==> config.mk <==
export PLATFORM = ihp-sg13g2
export DESIGN_NAME = rf_writeback_queue
export DESIGN_NICKNAME = d
export VERILOG_FILES = /design/src/rtl/rf_writeback_queue_pkg.sv /design/src/rtl/rf_wbq_fifo.sv /design/src/rtl/rf_writeback_queue.sv
export SDC_FILE = /design/constraint.sdc
export NUM_CORES = 1
export LEC_CHECK = 0
export ABC_AREA = 1
export ABC_CLOCK_PERIOD_IN_PS = 4000
export BUFFER_PORTS_ARGS = -buffer_cell sg13g2_buf_4
export CAP_MARGIN = 15
export CORE_MARGIN = 25
export CORE_UTILIZATION = 40
export DETAILED_ROUTE_END_ITERATION = 10
export GPL_TIMING_DRIVEN = 0
export SLEW_MARGIN = 10
export SYNTH_ARGS = -nofsm -noshare
export SYNTH_HDL_FRONTEND = slang
export SYNTH_HIERARCHICAL = 1
export SYNTH_SLANG_ARGS = --single-unit
==> constraint.sdc <==
create_clock -name reloj_cucu -period 4 [get_ports reloj_cucu]
set_input_delay 0.8 -clock reloj_cucu [delete_from_list [all_inputs] [get_ports reloj_cucu]]
set_output_delay 0.8 -clock reloj_cucu [all_outputs]
set_load 0.005 [all_outputs]
==> src/rtl/rf_writeback_queue_pkg.sv <==
// Shared defaults and the writeback entry type for the register-file writeback queue.
package rf_pkg;

   localparam int ADDR_W_DEF = 5;
   localparam int BUS_W_DEF  = 32;
   localparam int DEPTH_DEF  = 4;

   typedef struct packed {
      logic [ADDR_W_DEF-1:0] addr;
      logic [BUS_W_DEF-1:0]  data;
   } wb_entry_t;

endpackage

==> src/rtl/rf_wbq_fifo.sv <==
// Circular buffer for pending writebacks. It also exposes an age-ordered view of every slot
// (oldest first) with a valid mask, so the parent can search the queue for bypass hits.
module rf_wbq_fifo
   import rf_pkg::*;
#(
   parameter int  DEPTH   = DEPTH_DEF,
   parameter type entry_t = wb_entry_t
)(
   input  logic                         clk_i,
   input  logic                         rst_i,
   input  logic                         push_i,
   input  entry_t                       entry_i,
   input  logic                         pop_i,
   output entry_t                       head_o,
   output logic [$clog2(DEPTH+1)-1:0]   count_o,
   output entry_t                       entries_o [DEPTH],
   output logic [DEPTH-1:0]             valid_o
);

   localparam int PW = $clog2(DEPTH);
   localparam int CW = $clog2(DEPTH+1);
   localparam logic [PW-1:0] PTR_ONE = PW'(1'b1);
   localparam logic [CW-1:0] CNT_ONE = CW'(1'b1);
   localparam logic [CW-1:0] CNT_MAX = CW'(DEPTH);

   logic [PW-1:0] wr_ptr_q, wr_ptr_d;
   logic [PW-1:0] rd_ptr_q, rd_ptr_d;
   logic [CW-1:0] count_q, count_d;
   entry_t        mem_q [DEPTH];
   logic          do_push_s, do_pop_s;

   // Full/empty guards make the buffer safe even if the parent misbehaves.
   assign do_push_s = push_i && (count_q < CNT_MAX);
   assign do_pop_s  = pop_i && (count_q != {CW{1'b0}});

   // Next-state for pointers and occupancy; pointers wrap naturally at DEPTH.
   always_comb begin
      wr_ptr_d = wr_ptr_q;
      rd_ptr_d = rd_ptr_q;
      count_d  = count_q;
      if (do_push_s) begin
         wr_ptr_d = wr_ptr_q + PTR_ONE;
      end else begin
         wr_ptr_d = wr_ptr_q;
      end
      if (do_pop_s) begin
         rd_ptr_d = rd_ptr_q + PTR_ONE;
      end else begin
         rd_ptr_d = rd_ptr_q;
      end
      case ({do_push_s, do_pop_s})
         2'b10:   count_d = count_q + CNT_ONE;
         2'b01:   count_d = count_q - CNT_ONE;
         default: count_d = count_q;
      endcase
   end

   // Pointer, occupancy and storage registers.
   always_ff @(posedge clk_i or posedge rst_i) begin
      if (rst_i) begin
         wr_ptr_q <= {PW{1'b0}};
         rd_ptr_q <= {PW{1'b0}};
         count_q  <= {CW{1'b0}};
         for (int i = 0; i < DEPTH; i++) begin
            mem_q[i] <= '0;
         end
      end else begin
         wr_ptr_q <= wr_ptr_d;
         rd_ptr_q <= rd_ptr_d;
         count_q  <= count_d;
         if (do_push_s) begin
            mem_q[wr_ptr_q] <= entry_i;
         end
      end
   end

   // Age-ordered view: index 0 is the head, higher indices are younger.
   always_comb begin
      for (int i = 0; i < DEPTH; i++) begin
         entries_o[i] = mem_q[rd_ptr_q + PW'(i)];
         valid_o[i]   = (CW'(i) < count_q);
      end
   end

   assign head_o  = mem_q[rd_ptr_q];
   assign count_o = count_q;

endmodule

==> src/rtl/rf_writeback_queue.sv <==
// Register-file writeback queue: handshake in, one registered write per cycle out, optional
// read-port bypass compiled in when RF_WB_BYPASS_EN is defined (tied off otherwise).
module rf_writeback_queue
   import rf_pkg::*;
#(
   parameter int ADDR  = ADDR_W_DEF,
   parameter int BUS_W = BUS_W_DEF,
   parameter int DEPTH = DEPTH_DEF
)(
   input  logic                        reloj_cucu,
   input  logic                        reset,
   input  logic                        wb_valid,
   output logic                        wb_ready,
   input  logic [ADDR-1:0]             wb_addr,
   input  logic [BUS_W-1:0]            wb_data,
   output logic                        r_write,
   output logic [ADDR-1:0]             rd_addr,
   output logic [BUS_W-1:0]            rd_w_data,
   input  logic [ADDR-1:0]             rs_addr,
   input  logic [ADDR-1:0]             rt_addr,
   output logic                        rs_hit,
   output logic                        rt_hit,
   output logic [BUS_W-1:0]            rs_fwd_data,
   output logic [BUS_W-1:0]            rt_fwd_data,
   output logic [$clog2(DEPTH+1)-1:0]  count
);

   localparam int CW = $clog2(DEPTH+1);

   typedef struct packed {
      logic [ADDR-1:0]  addr;
      logic [BUS_W-1:0] data;
   } entry_t;

   entry_t           wb_entry_s;
   entry_t           head_s;
   entry_t           entries_s [DEPTH];
   logic [DEPTH-1:0] valid_s;
   logic [CW-1:0]    count_s;
   logic             push_s, pop_s;

   logic             r_write_q, r_write_d;
   logic [ADDR-1:0]  rd_addr_q, rd_addr_d;
   logic [BUS_W-1:0] rd_w_data_q, rd_w_data_d;

   assign wb_entry_s = '{addr: wb_addr, data: wb_data};
   assign wb_ready   = (count_s < CW'(DEPTH));
   // Writes to register 0 complete the handshake but never occupy a slot.
   assign push_s     = wb_valid && wb_ready && (wb_addr != {ADDR{1'b0}});
   assign pop_s      = (count_s != {CW{1'b0}});

   rf_wbq_fifo #(
      .DEPTH   (DEPTH),
      .entry_t (entry_t)
   ) u_fifo (
      .clk_i     (reloj_cucu),
      .rst_i     (reset),
      .push_i    (push_s),
      .entry_i   (wb_entry_s),
      .pop_i     (pop_s),
      .head_o    (head_s),
      .count_o   (count_s),
      .entries_o (entries_s),
      .valid_o   (valid_s)
   );

   // Drain stage: load the head when something is queued, otherwise hold the write port.
   always_comb begin
      r_write_d   = pop_s;
      rd_addr_d   = rd_addr_q;
      rd_w_data_d = rd_w_data_q;
      if (pop_s) begin
         rd_addr_d   = head_s.addr;
         rd_w_data_d = head_s.data;
      end else begin
         rd_addr_d   = rd_addr_q;
         rd_w_data_d = rd_w_data_q;
      end
   end

   // Registered register-file write port.
   always_ff @(posedge reloj_cucu or posedge reset) begin
      if (reset) begin
         r_write_q   <= 1'b0;
         rd_addr_q   <= {ADDR{1'b0}};
         rd_w_data_q <= {BUS_W{1'b0}};
      end else begin
         r_write_q   <= r_write_d;
         rd_addr_q   <= rd_addr_d;
         rd_w_data_q <= rd_w_data_d;
      end
   end

   assign r_write   = r_write_q;
   assign rd_addr   = rd_addr_q;
   assign rd_w_data = rd_w_data_q;
   assign count     = count_s;

`ifdef RF_WB_BYPASS_EN
   // Write port is the oldest candidate; walking the queue head-to-tail lets the youngest win.
   function automatic logic [BUS_W:0] bypass_lookup(input logic [ADDR-1:0] a);
      logic             hit;
      logic [BUS_W-1:0] data;
      hit  = 1'b0;
      data = {BUS_W{1'b0}};
      if (a != {ADDR{1'b0}}) begin
         if (r_write_q && (rd_addr_q == a)) begin
            hit  = 1'b1;
            data = rd_w_data_q;
         end else begin
            hit  = 1'b0;
         end
         for (int i = 0; i < DEPTH; i++) begin
            if (valid_s[i] && (entries_s[i].addr == a)) begin
               hit  = 1'b1;
               data = entries_s[i].data;
            end else begin
               hit  = hit;
            end
         end
      end else begin
         hit = 1'b0;
      end
      return {hit, data};
   endfunction

   // Zero-latency bypass for both read ports.
   always_comb begin
      {rs_hit, rs_fwd_data} = bypass_lookup(rs_addr);
      {rt_hit, rt_fwd_data} = bypass_lookup(rt_addr);
   end
`else
   logic unused_bypass_s;

   assign rs_hit      = 1'b0;
   assign rt_hit      = 1'b0;
   assign rs_fwd_data = {BUS_W{1'b0}};
   assign rt_fwd_data = {BUS_W{1'b0}};

   // Sink for the per-entry view and read addresses that only the bypass consumes.
   always_comb begin
      unused_bypass_s = ^{rs_addr, rt_addr, valid_s};
      for (int i = 0; i < DEPTH; i++) begin
         unused_bypass_s = unused_bypass_s ^ (^entries_s[i]);
      end
   end
`endif

endmodule

==> impl_metrics.ini, run 1 <==
[status]
outcome = finished, violations left
violations = max-fanout violations

[sta]
worst_slack_ns = 1.77
drv_fanout = 1
setup_violations = 0
min_period_over_period = 0.558
fin_tns_setup_ns = 0
rsz0062_at_grt = false
finalClockSkew_ns = 0.00563
fin_crit_ns = 2.23
finalHoldViolCount = 0
slew_viol_final = 0
tightest_slew_ns = 0.365
fmax_ghz = 0.448
slew_headroom = 0.854

[synth]
syn-cell-area_mm2 = 0.0175
yosysWarnings = 4
synthCells = 1063
syn_area_per_cell_um2 = 16.4

[die]
row_count = 54
dieArea_mm2 = 0.0671
tap_cells = 0
initial_core_util = 0.411
core_area_mm2 = 0.0425
die_w_um = 259
ios = 158
fp.dieH_um = 259

[routing]
ant_nets = 0
drt_iter0_markers = 442
wl_metal3_um = 18600
totalWireLength_um = 39500
vias_per_cell = 5.74
route.detailed.drc = 0
wl_per_cell_um = 29.2
drtPass1Iterations = 4
route.metal4.wl_um = 652
wl_metal2_um = 20200
vias = 7761

[global_routing]
grtUsageTotal = 0.0784
grt_pass1_vias = 8241
grt_pass1_wl_um = 59200
use_metal2 = 0.187
grtUsagemetal4 = 0.00130
grt.busiest_layer = Metal2
antenna_found_initial = 0
grt_overflow_total = 0
grt_max_degree = 17
grt_use_metal3 = 0.131

[cts]
clockRootBuffer = buf_8
htreeDepth = 5
cts_tree = built
cts_resized = 0
worst_skew_pair.late_latency_ns = 0.38
cts_buffer_depth = 3
hold_buffers = 0
cts_buffers = 49
cts.clk_slew.worst_paths_ns = 0.03
cts_sinks = 193
post-cts-setup-buffers = 0

[critical_path]
criticalPathCategory = in -> reg
cp-start-kind = input pin
worstPathArrival_ns = 2.48
cp-end-kind = register
cp_slowest_cell = buf_1
crit_chain = buf_4, nor2_1, nand2_1, nor2b_1, nor2b_1, nand2_2, inv_1, nand3_1, buf_4, buf_16, buf_1, buf_8, buf_1, nand2_1, o21ai_1
cpPeakStageDelay_ns = 0.30
critPathMaxFanout = 8
critPathRequiredTime_ns = 4.24

[placement]
dp_slack_ns = 1.36
port_buffers = 81
gp_routability_congestion = 0.506
dp.cells = 1302
hpwl_um = 31100

[power_and_ir_drop]
power_frac_seq = 0.466
leakage_nw = 1470
irDropWorstVdd_mv = 10.8
clkPwrFrac = 0.199
p_sw_frac = 0.273
p_total_mw = 8.91
p_switching_mw = 2.43
cellInternalPower_mw = 6.48
p_per_area_mw_per_mm2 = 418
power_frac_comb = 0.334

[finish]
drive_above_1_share = 0.167
nets = 1403
syn_to_final_growth_pct = 21.9
fillCellCount = 2454
stdcell_count = 1352
final_util = 0.501
antenna_cells = 0

[hold_path]
hp-class = reg -> reg

[run]
maxCapViolations = 0
[through the flow]
stage          area [µm²]  hold slack [ns]
2_1_floorplan       17900            0.265
5_1_grt             21300            0.298
6_report            21300            0.288
3_3_place_gp        19100            0.276
3_5_place_dp        19800            0.279
4_1_cts             21300            0.288
[cell usage in the layout, fill, tap and decap left out, types with 20 or more instances in the layout]
cell type and instances:
tielo 66, o21ai_1 222, nand2_2 24, mux2_1 37
buf_4 106, nand2_1 256, buf_8 53, nand3_1 42
buf_16 20, inv_1 48, nand2b_1 37, buf_1 210
dfrbpq_1 193
[sequential cells by signal, summed over array words and instances (netlist names)]
signal,flops
u_fifo/mem_q,148
rd_w_data,32
rd_addr,5
u_fifo/count_o,3
u_fifo/rd_ptr_q,2
u_fifo/wr_ptr_q,2
r_write,1
[cell type report]
type | instances | area, µm² | share of cell area
flip-flops and latches | 193 | 9450 | 0.444
tie cells | 66 | 479 | 0.0225
repair buffers | 174 | 1850 | 0.0869
clock buffers | 49 | 1500 | 0.0706
clock inverters | 1 | 5.44 | 0.000256
multi-input cells | 635 | 5690 | 0.267
plain buffers | 184 | 2030 | 0.0952
inverters | 50 | 288 | 0.0135
[final timing paths]
path | startpoint | end | slack [ns] | depth (start not counted)
setup / recovery | wb_addr[2] | u_fifo/mem_q[4] | 1.77 | 15
hold / removal | u_fifo/mem_q[138] | u_fifo/mem_q[138] | 0.29 | 2
setup reg to reg | u_fifo/count_o[2] | u_fifo/mem_q[0] | 2.11 | 11
hold reg to reg | u_fifo/mem_q[138] | u_fifo/mem_q[138] | 0.29 | 2
max in group asynchronous | reset | u_fifo/mem_q[147] | 2.48 | 5
min in group asynchronous | reset | rd_w_data[31] | 0.84 | 3
[worst max-delay path, delay by kind of cell]
kind                   cells  cell delay [ns]
AOI/OAI and AO/OA          1             0.05
buffers and inverters      7             1.00
and+or+nand+nor            7             0.63
[power by group through the flow]
stage,combinational [mW],sequential [mW],clock [mW]
2_1_floorplan,1.99,4.12,0
3_3_place_gp,2.78,4.19,0
3_5_place_dp,2.97,4.17,0
4_1_cts,2.99,4.15,1.79
5_1_grt,3.31,4.21,1.87
6_report,2.98,4.15,1.78
[per-layer routing]
layer	part of all wire	up-vias
Metal1	-	4001
Metal2	0.51	3628
Metal3	0.47	126
Metal4	0.017	6
Metal5	0.00030	-
(Power assumes the default switching activity.)
==> run 2, diff against run 1 <==
--- a/config.mk
+++ b/config.mk
@@ -6,7 +6,7 @@
 export NUM_CORES = 1
 export LEC_CHECK = 0
 export ABC_AREA = 1
-export ABC_CLOCK_PERIOD_IN_PS = 4000
+export ABC_CLOCK_PERIOD_IN_PS = 2300
 export BUFFER_PORTS_ARGS = -buffer_cell sg13g2_buf_4
 export CAP_MARGIN = 15
 export CORE_MARGIN = 25
==> constraint.sdc (replaced) <==
create_clock -name reloj_cucu -period 2.3 [get_ports reloj_cucu]
set_input_delay 0.46 -clock reloj_cucu [delete_from_list [all_inputs] [get_ports reloj_cucu]]
set_output_delay 0.46 -clock reloj_cucu [all_outputs]
set_load 0.005 [all_outputs]
==> run 2 against run 1 <==
The flow still finishes with violations (max-fanout violations); sequential power is 74% higher; critical path depth is 4 lower; total power is 74% higher; via count is 1.6% lower; worst setup slack worse by 1.4 ns; count of clock-buffer cells in the layout stayed put; final cell count stayed put; core utilization hardly changed; global-route usage is 0.076 points lower; sequential share of layout area hardly changed; wire length is 0.33% lower; hold slack worse by 0.00099 ns; critical path type is now reg -> reg; largest cell class unchanged.
==> impl_metrics.ini, run 2 (synthesis gave the netlist of run 1 again) <==
[routing]
route.metal4.wl_um = 820
ant_nets = 0
highest_layer = Metal4
drtPass1Iterations = 4
totalWireLength_um = 39300
vias_per_cell = 5.65
wl_per_cell_um = 29.1
wl_metal3_um = 18100
route.detailed.drc = 0
vias = 7639
wl_metal2_um = 20400
drt_iter0_markers = 386

[sta]
finalHoldViolCount = 0
hold_slack_ns = 0.287
fin_crit_ns = 1.93
slew_headroom = 0.842
setup_violations = 0
tightest_slew_ns = 0.397
min_period_over_period = 0.841
finalClockSkew_ns = 0.0156
fin_tns_setup_ns = 0
fmax_ghz = 0.517
drv_fanout = 1
slew_viol_final = 0
worst_slack_ns = 0.365
rsz0062_at_grt = false

[status]
violations = max-fanout violations
outcome = finished, violations left

[global_routing]
grt_overflow_total = 0
antenna_found_initial = 0
grt_pass1_wl_um = 58300
grt_pass1_vias = 8091
grt_max_degree = 17
grtUsageTotal = 0.0777

[power_and_ir_drop]
p_sw_frac = 0.273
power_frac_comb = 0.334
irDropWorstVdd_mv = 11.6
p_per_area_mw_per_mm2 = 727
p_total_mw = 15.5
leakage_nw = 1470
cellInternalPower_mw = 11.3
clkPwrFrac = 0.200
p_switching_mw = 4.22
power_frac_seq = 0.466

[finish]
antenna_cells = 0
fin_area_mm2 = 0.0213
largest_reg_flops = 148
final_common_cell = nand2_1
largest-register = u_fifo/mem_q
final_util = 0.501
final_cell_mix = nand2_1, o21ai_1, buf_1, dfrbpq_1, buf_4
drive_above_1_share = 0.168
stdcell_count = 1352
nets = 1403
syn_to_final_growth_pct = 22.0

[critical_path]
criticalPathCategory = reg -> reg
cp_slowest_cell = dfrbpq_1
cp-start-kind = register
crit_chain = nor2b_1, nor2b_1, nand2_2, inv_1, nand3_1, buf_4, buf_16, buf_1, buf_8, buf_1, o21ai_1
critPathMaxFanout = 8
cp-end-kind = register
critPathRequiredTime_ns = 2.54
worstPathArrival_ns = 2.17
cpPeakStageDelay_ns = 0.29

[cts]
cts.clk_slew.worst_paths_ns = 0.03
hold_buffers = 0
cts_resized = 0
post-cts-setup-buffers = 0
clockRootBuffer = buf_8
cts_buffers = 49
cts_buffer_depth = 3
cts_sinks = 193
htreeDepth = 5
cts_tree = built
worst_skew_pair.late_latency_ns = 0.38

[die]
tap_cells = 0
core_area_mm2 = 0.0425
fp.dieH_um = 259
die_w_um = 259
row_count = 54
initial_core_util = 0.411
ios = 158
dieArea_mm2 = 0.0671

[placement]
dp.cells = 1302
postPlaceCellArea_mm2 = 0.0198
gp_routability_congestion = 0.509
port_buffers = 81
hpwl_um = 31200
dp_slack_ns = -0.0370

[hold_path]
hp-class = reg -> reg

[run]
maxCapViolations = 0
run 2: cell types whose count changed in the layout (fill, tap and decap cells not counted):
| cell | previous run | this run |
|---|---|---|
| inv_1 | 48 | 47 |
| inv_2 | 2 | 3 |
run 2: worst paths after layout:
check | cells past startpoint | to | slack [ns] | from
hold reg to reg | 2 | u_fifo/mem_q[112] | 0.29 | u_fifo/mem_q[112]
max in group asynchronous | 6 | u_fifo/mem_q[121] | 1.10 | reset
setup / recovery | 11 | u_fifo/mem_q[16] | 0.37 | u_fifo/count_o[2]
hold / removal | 2 | u_fifo/mem_q[112] | 0.29 | u_fifo/mem_q[112]
setup reg to reg | 11 | u_fifo/mem_q[16] | 0.37 | u_fifo/count_o[2]
min in group asynchronous | 3 | u_fifo/wr_ptr_q[1] | 0.49 | reset
run 2: critical path: cells and delay by family, from the launching register on:
kind	cells	cell delay [ns]
flip-flops	1	0.29
AO/OA/AOI/OAI	1	0.15
buffers and inverters	6	0.91
AND/OR/NAND/NOR	4	0.44
run 2: final cells by class:
cell class	instances	area, µm²
sequential	193	9450
tie	66	479
clock buffer	49	1500
timing repair buffer	174	1850
fill	2459	21200
clock inverter	1	5.44
multi-input combinational	635	5690
inverter	50	290
buffer	184	2030
run 2: power by group through the flow:
| stage | combinational (mW) | clock (mW) | sequential [mW] |
|---|---|---|---|
| 2_1_floorplan | 3.46 | 0 | 7.15 |
| 3_3_place_gp | 4.85 | 0 | 7.25 |
| 3_5_place_dp | 5.18 | 0 | 7.26 |
| 4_1_cts | 5.21 | 3.11 | 7.22 |
| 5_1_grt | 5.75 | 3.26 | 7.33 |
| 6_report | 5.17 | 3.10 | 7.22 |
run 2: per-layer routing:
layer   GRT usage  up-vias
Metal1          -     4011
Metal2      0.187     3510
Metal3      0.129      118
Metal4          0        0
Metal5          0        -
==> run 3, diff against run 2 <==
--- a/config.mk
+++ b/config.mk
@@ -5,8 +5,8 @@
 export SDC_FILE = /design/constraint.sdc
 export NUM_CORES = 1
 export LEC_CHECK = 0
-export ABC_AREA = 1
-export ABC_CLOCK_PERIOD_IN_PS = 2300
+export ABC_AREA = 0
+export ABC_CLOCK_PERIOD_IN_PS = 1800
 export BUFFER_PORTS_ARGS = -buffer_cell sg13g2_buf_4
 export CAP_MARGIN = 15
 export CORE_MARGIN = 25
==> constraint.sdc (replaced) <==
create_clock -name reloj_cucu -period 1.8 [get_ports reloj_cucu]
set_input_delay 0.36 -clock reloj_cucu [delete_from_list [all_inputs] [get_ports reloj_cucu]]
set_output_delay 0.36 -clock reloj_cucu [all_outputs]
set_load 0.005 [all_outputs]
==> run 3 against run 2 <==
The flow still finishes with violations (max-fanout violations); via count is 31% lower; synthesized cell count shrank 36%; worst setup slack worse by 0.27 ns; final cell count shrank 31%; sequential power grew 33%; global-route usage decreased by 1.2 points; die area is 2.5% lower; largest cell class unchanged; largest power group unchanged.
==> impl_metrics.ini, run 3 <==
[placement]
gp_routability_congestion = 0.516
hpwl_um = 24500
port_buffers = 81

[global_routing]
grt_pass1_vias = 6053
grt_max_degree = 17
antenna_found_initial = 0
grtUsageTotal = 0.0654
grt_pass1_wl_um = 47200
grt_overflow_total = 0

[routing]
route.detailed.drc = 0
wl_per_cell_um = 34.2
vias = 5246
drt_iter0_markers = 163
ant_nets = 0
drtPass1Iterations = 4
totalWireLength_um = 32000
vias_per_cell = 5.60

[die]
fp.dieH_um = 256
tap_cells = 0
ios = 158
initial_core_util = 0.405
dieArea_mm2 = 0.0654
row_count = 54
core_area_mm2 = 0.0418
die_w_um = 256

[status]
outcome = finished, violations left
violations = max-fanout violations

[power_and_ir_drop]
p_per_area_mw_per_mm2 = 965
power_frac_comb = 0.320
p_total_mw = 19.9
cellInternalPower_mw = 15.8
power_frac_seq = 0.483
clkPwrFrac = 0.197
irDropWorstVdd_mv = 16.9
p_sw_frac = 0.206
leakage_nw = 1500
p_switching_mw = 4.08

[critical_path]
critPathRequiredTime_ns = 2.05
cp_slowest_cell = dfrbpq_1
cp-end-kind = register
critPathMaxFanout = 8
reg2regPathDepth = 10
crit_start = u_fifo/count_o[2]
cp-start-kind = register
criticalPathCategory = reg -> reg
critPathCapture = u_fifo/mem_q[2]
r2r_end = u_fifo/mem_q[2]
cpPeakStageDelay_ns = 0.25
crit_chain = nand2b_1, a21oi_1, buf_8, nand3b_1, nor2_2, buf_8, buf_4, buf_16, buf_2, mux2_1
r2r_setup_slack_ns = 0.09
r2r-start = u_fifo/count_o[2]
critPathMostFrequentCell = buf_8
worstPathArrival_ns = 1.96

[sta]
slew_headroom = 0.879
drv_fanout = 1
min_period_over_period = 0.949
finalHoldViolCount = 0
hold_slack_ns = 0.191
rsz0062_at_grt = false
tightest_slew_ns = 0.303
fin_crit_ns = 1.71
setup_violations = 0
slew_viol_final = 0
fmax_ghz = 0.586
finalClockSkew_ns = 0.00358

[finish]
largest-register = u_fifo/mem_q
syn_to_final_growth_pct = 21.6
largest_reg_flops = 148
final_util = 0.492
fillCellCount = 2270
antenna_cells = 0
drive_above_1_share = 0.221
final_cell_mix = mux2_1, dfrbpq_1, buf_1, buf_4, tielo
final_common_cell = mux2_1
nets = 987

[synth]
yosysWarnings = 4
synthCells = 684
syn_area_per_cell_um2 = 24.8
syn-cell-area_mm2 = 0.0169

[cts]
clockRootBuffer = buf_8
cts.clk_slew.worst_paths_ns = 0.03
cts_sinks = 193
post-cts-setup-buffers = 0
cts_buffer_depth = 3
hold_buffers = 0
htreeDepth = 5
cts_buffers = 49
cts_tree = built
worst_skew_pair.late_latency_ns = 0.37

[hold_path]
hp-class = in -> reg

[run]
maxCapViolations = 0
## run 3: how the worst min path moves through the flow
stage / startpoint / to / slack [ns] / depth (start not counted)
after floorplan: u_fifo/wr_ptr_q[0] / u_fifo/wr_ptr_q[0] / 0.29 / 1
after global placement: u_fifo/mem_q[133] / u_fifo/mem_q[133] / 0.31 / 1
after detailed placement: u_fifo/mem_q[86] / u_fifo/mem_q[86] / 0.31 / 1
after CTS: wb_data[6] / u_fifo/mem_q[80] / 0.16 / 2
after global routing: wb_data[11] / u_fifo/mem_q[48] / 0.15 / 2
final: wb_data[6] / u_fifo/mem_q[80] / 0.19 / 2
## run 3: routing by layer
layer | GRT usage | wire length, µm
Metal4 | 0 | 144
Metal2 | 0.154 | 16900
Metal3 | 0.111 | 14900
Metal5 | 0 | 0
## run 3: power groups by stage
stage	clock network (mW)	logic (mW)	registers, mW
after floorplan	0	4.82	9.41
after global placement	0	6.17	9.63
after detailed placement	0	6.38	9.65
after CTS	3.97	6.42	9.61
after global routing	4.14	6.92	9.77
final	3.92	6.36	9.59
## run 3: critical path: cells and delay by family, from the launching register on
kind / cells / cell delay [ns]
and+or+nand+nor: 3 / 0.41
muxes: 1 / 0.19
AOI/OAI and AO/OA: 1 / 0.10
DFF: 1 / 0.25
buffers and inverters: 5 / 0.64
## run 3: stage by stage
stage                     TNS (ns)  setup WS (ns)  cells  instance area [µm²]
final                            0         0.0922    936                20600
after global routing             0        0.00365    936                20600
after CTS                        0         0.0284    936                20500
after detailed placement    -39.14         -0.485    886                19000
after global placement       -1.77        -0.0731    830                18600
after floorplan                  0          0.459    749                17400
## run 3: cell type report
type / instances / area, µm² / area share
Tie cell: 66 / 479 / 0.0233
Inverter: 8 / 49.0 / 0.00238
Buffer: 152 / 1640 / 0.0796
Timing Repair Buffer: 137 / 1660 / 0.0808
Clock buffer: 49 / 1500 / 0.0731
Multi-Input combinational cell: 330 / 5800 / 0.281
Clock inverter: 1 / 5.44 / 0.000264
Sequential cell: 193 / 9450 / 0.459
## run 3: what timing repair did
action,4_1_cts,5_1_grt
resized for setup,18,9
hold endpoints to repair,0,0
endpoints found under the setup margin,95,28
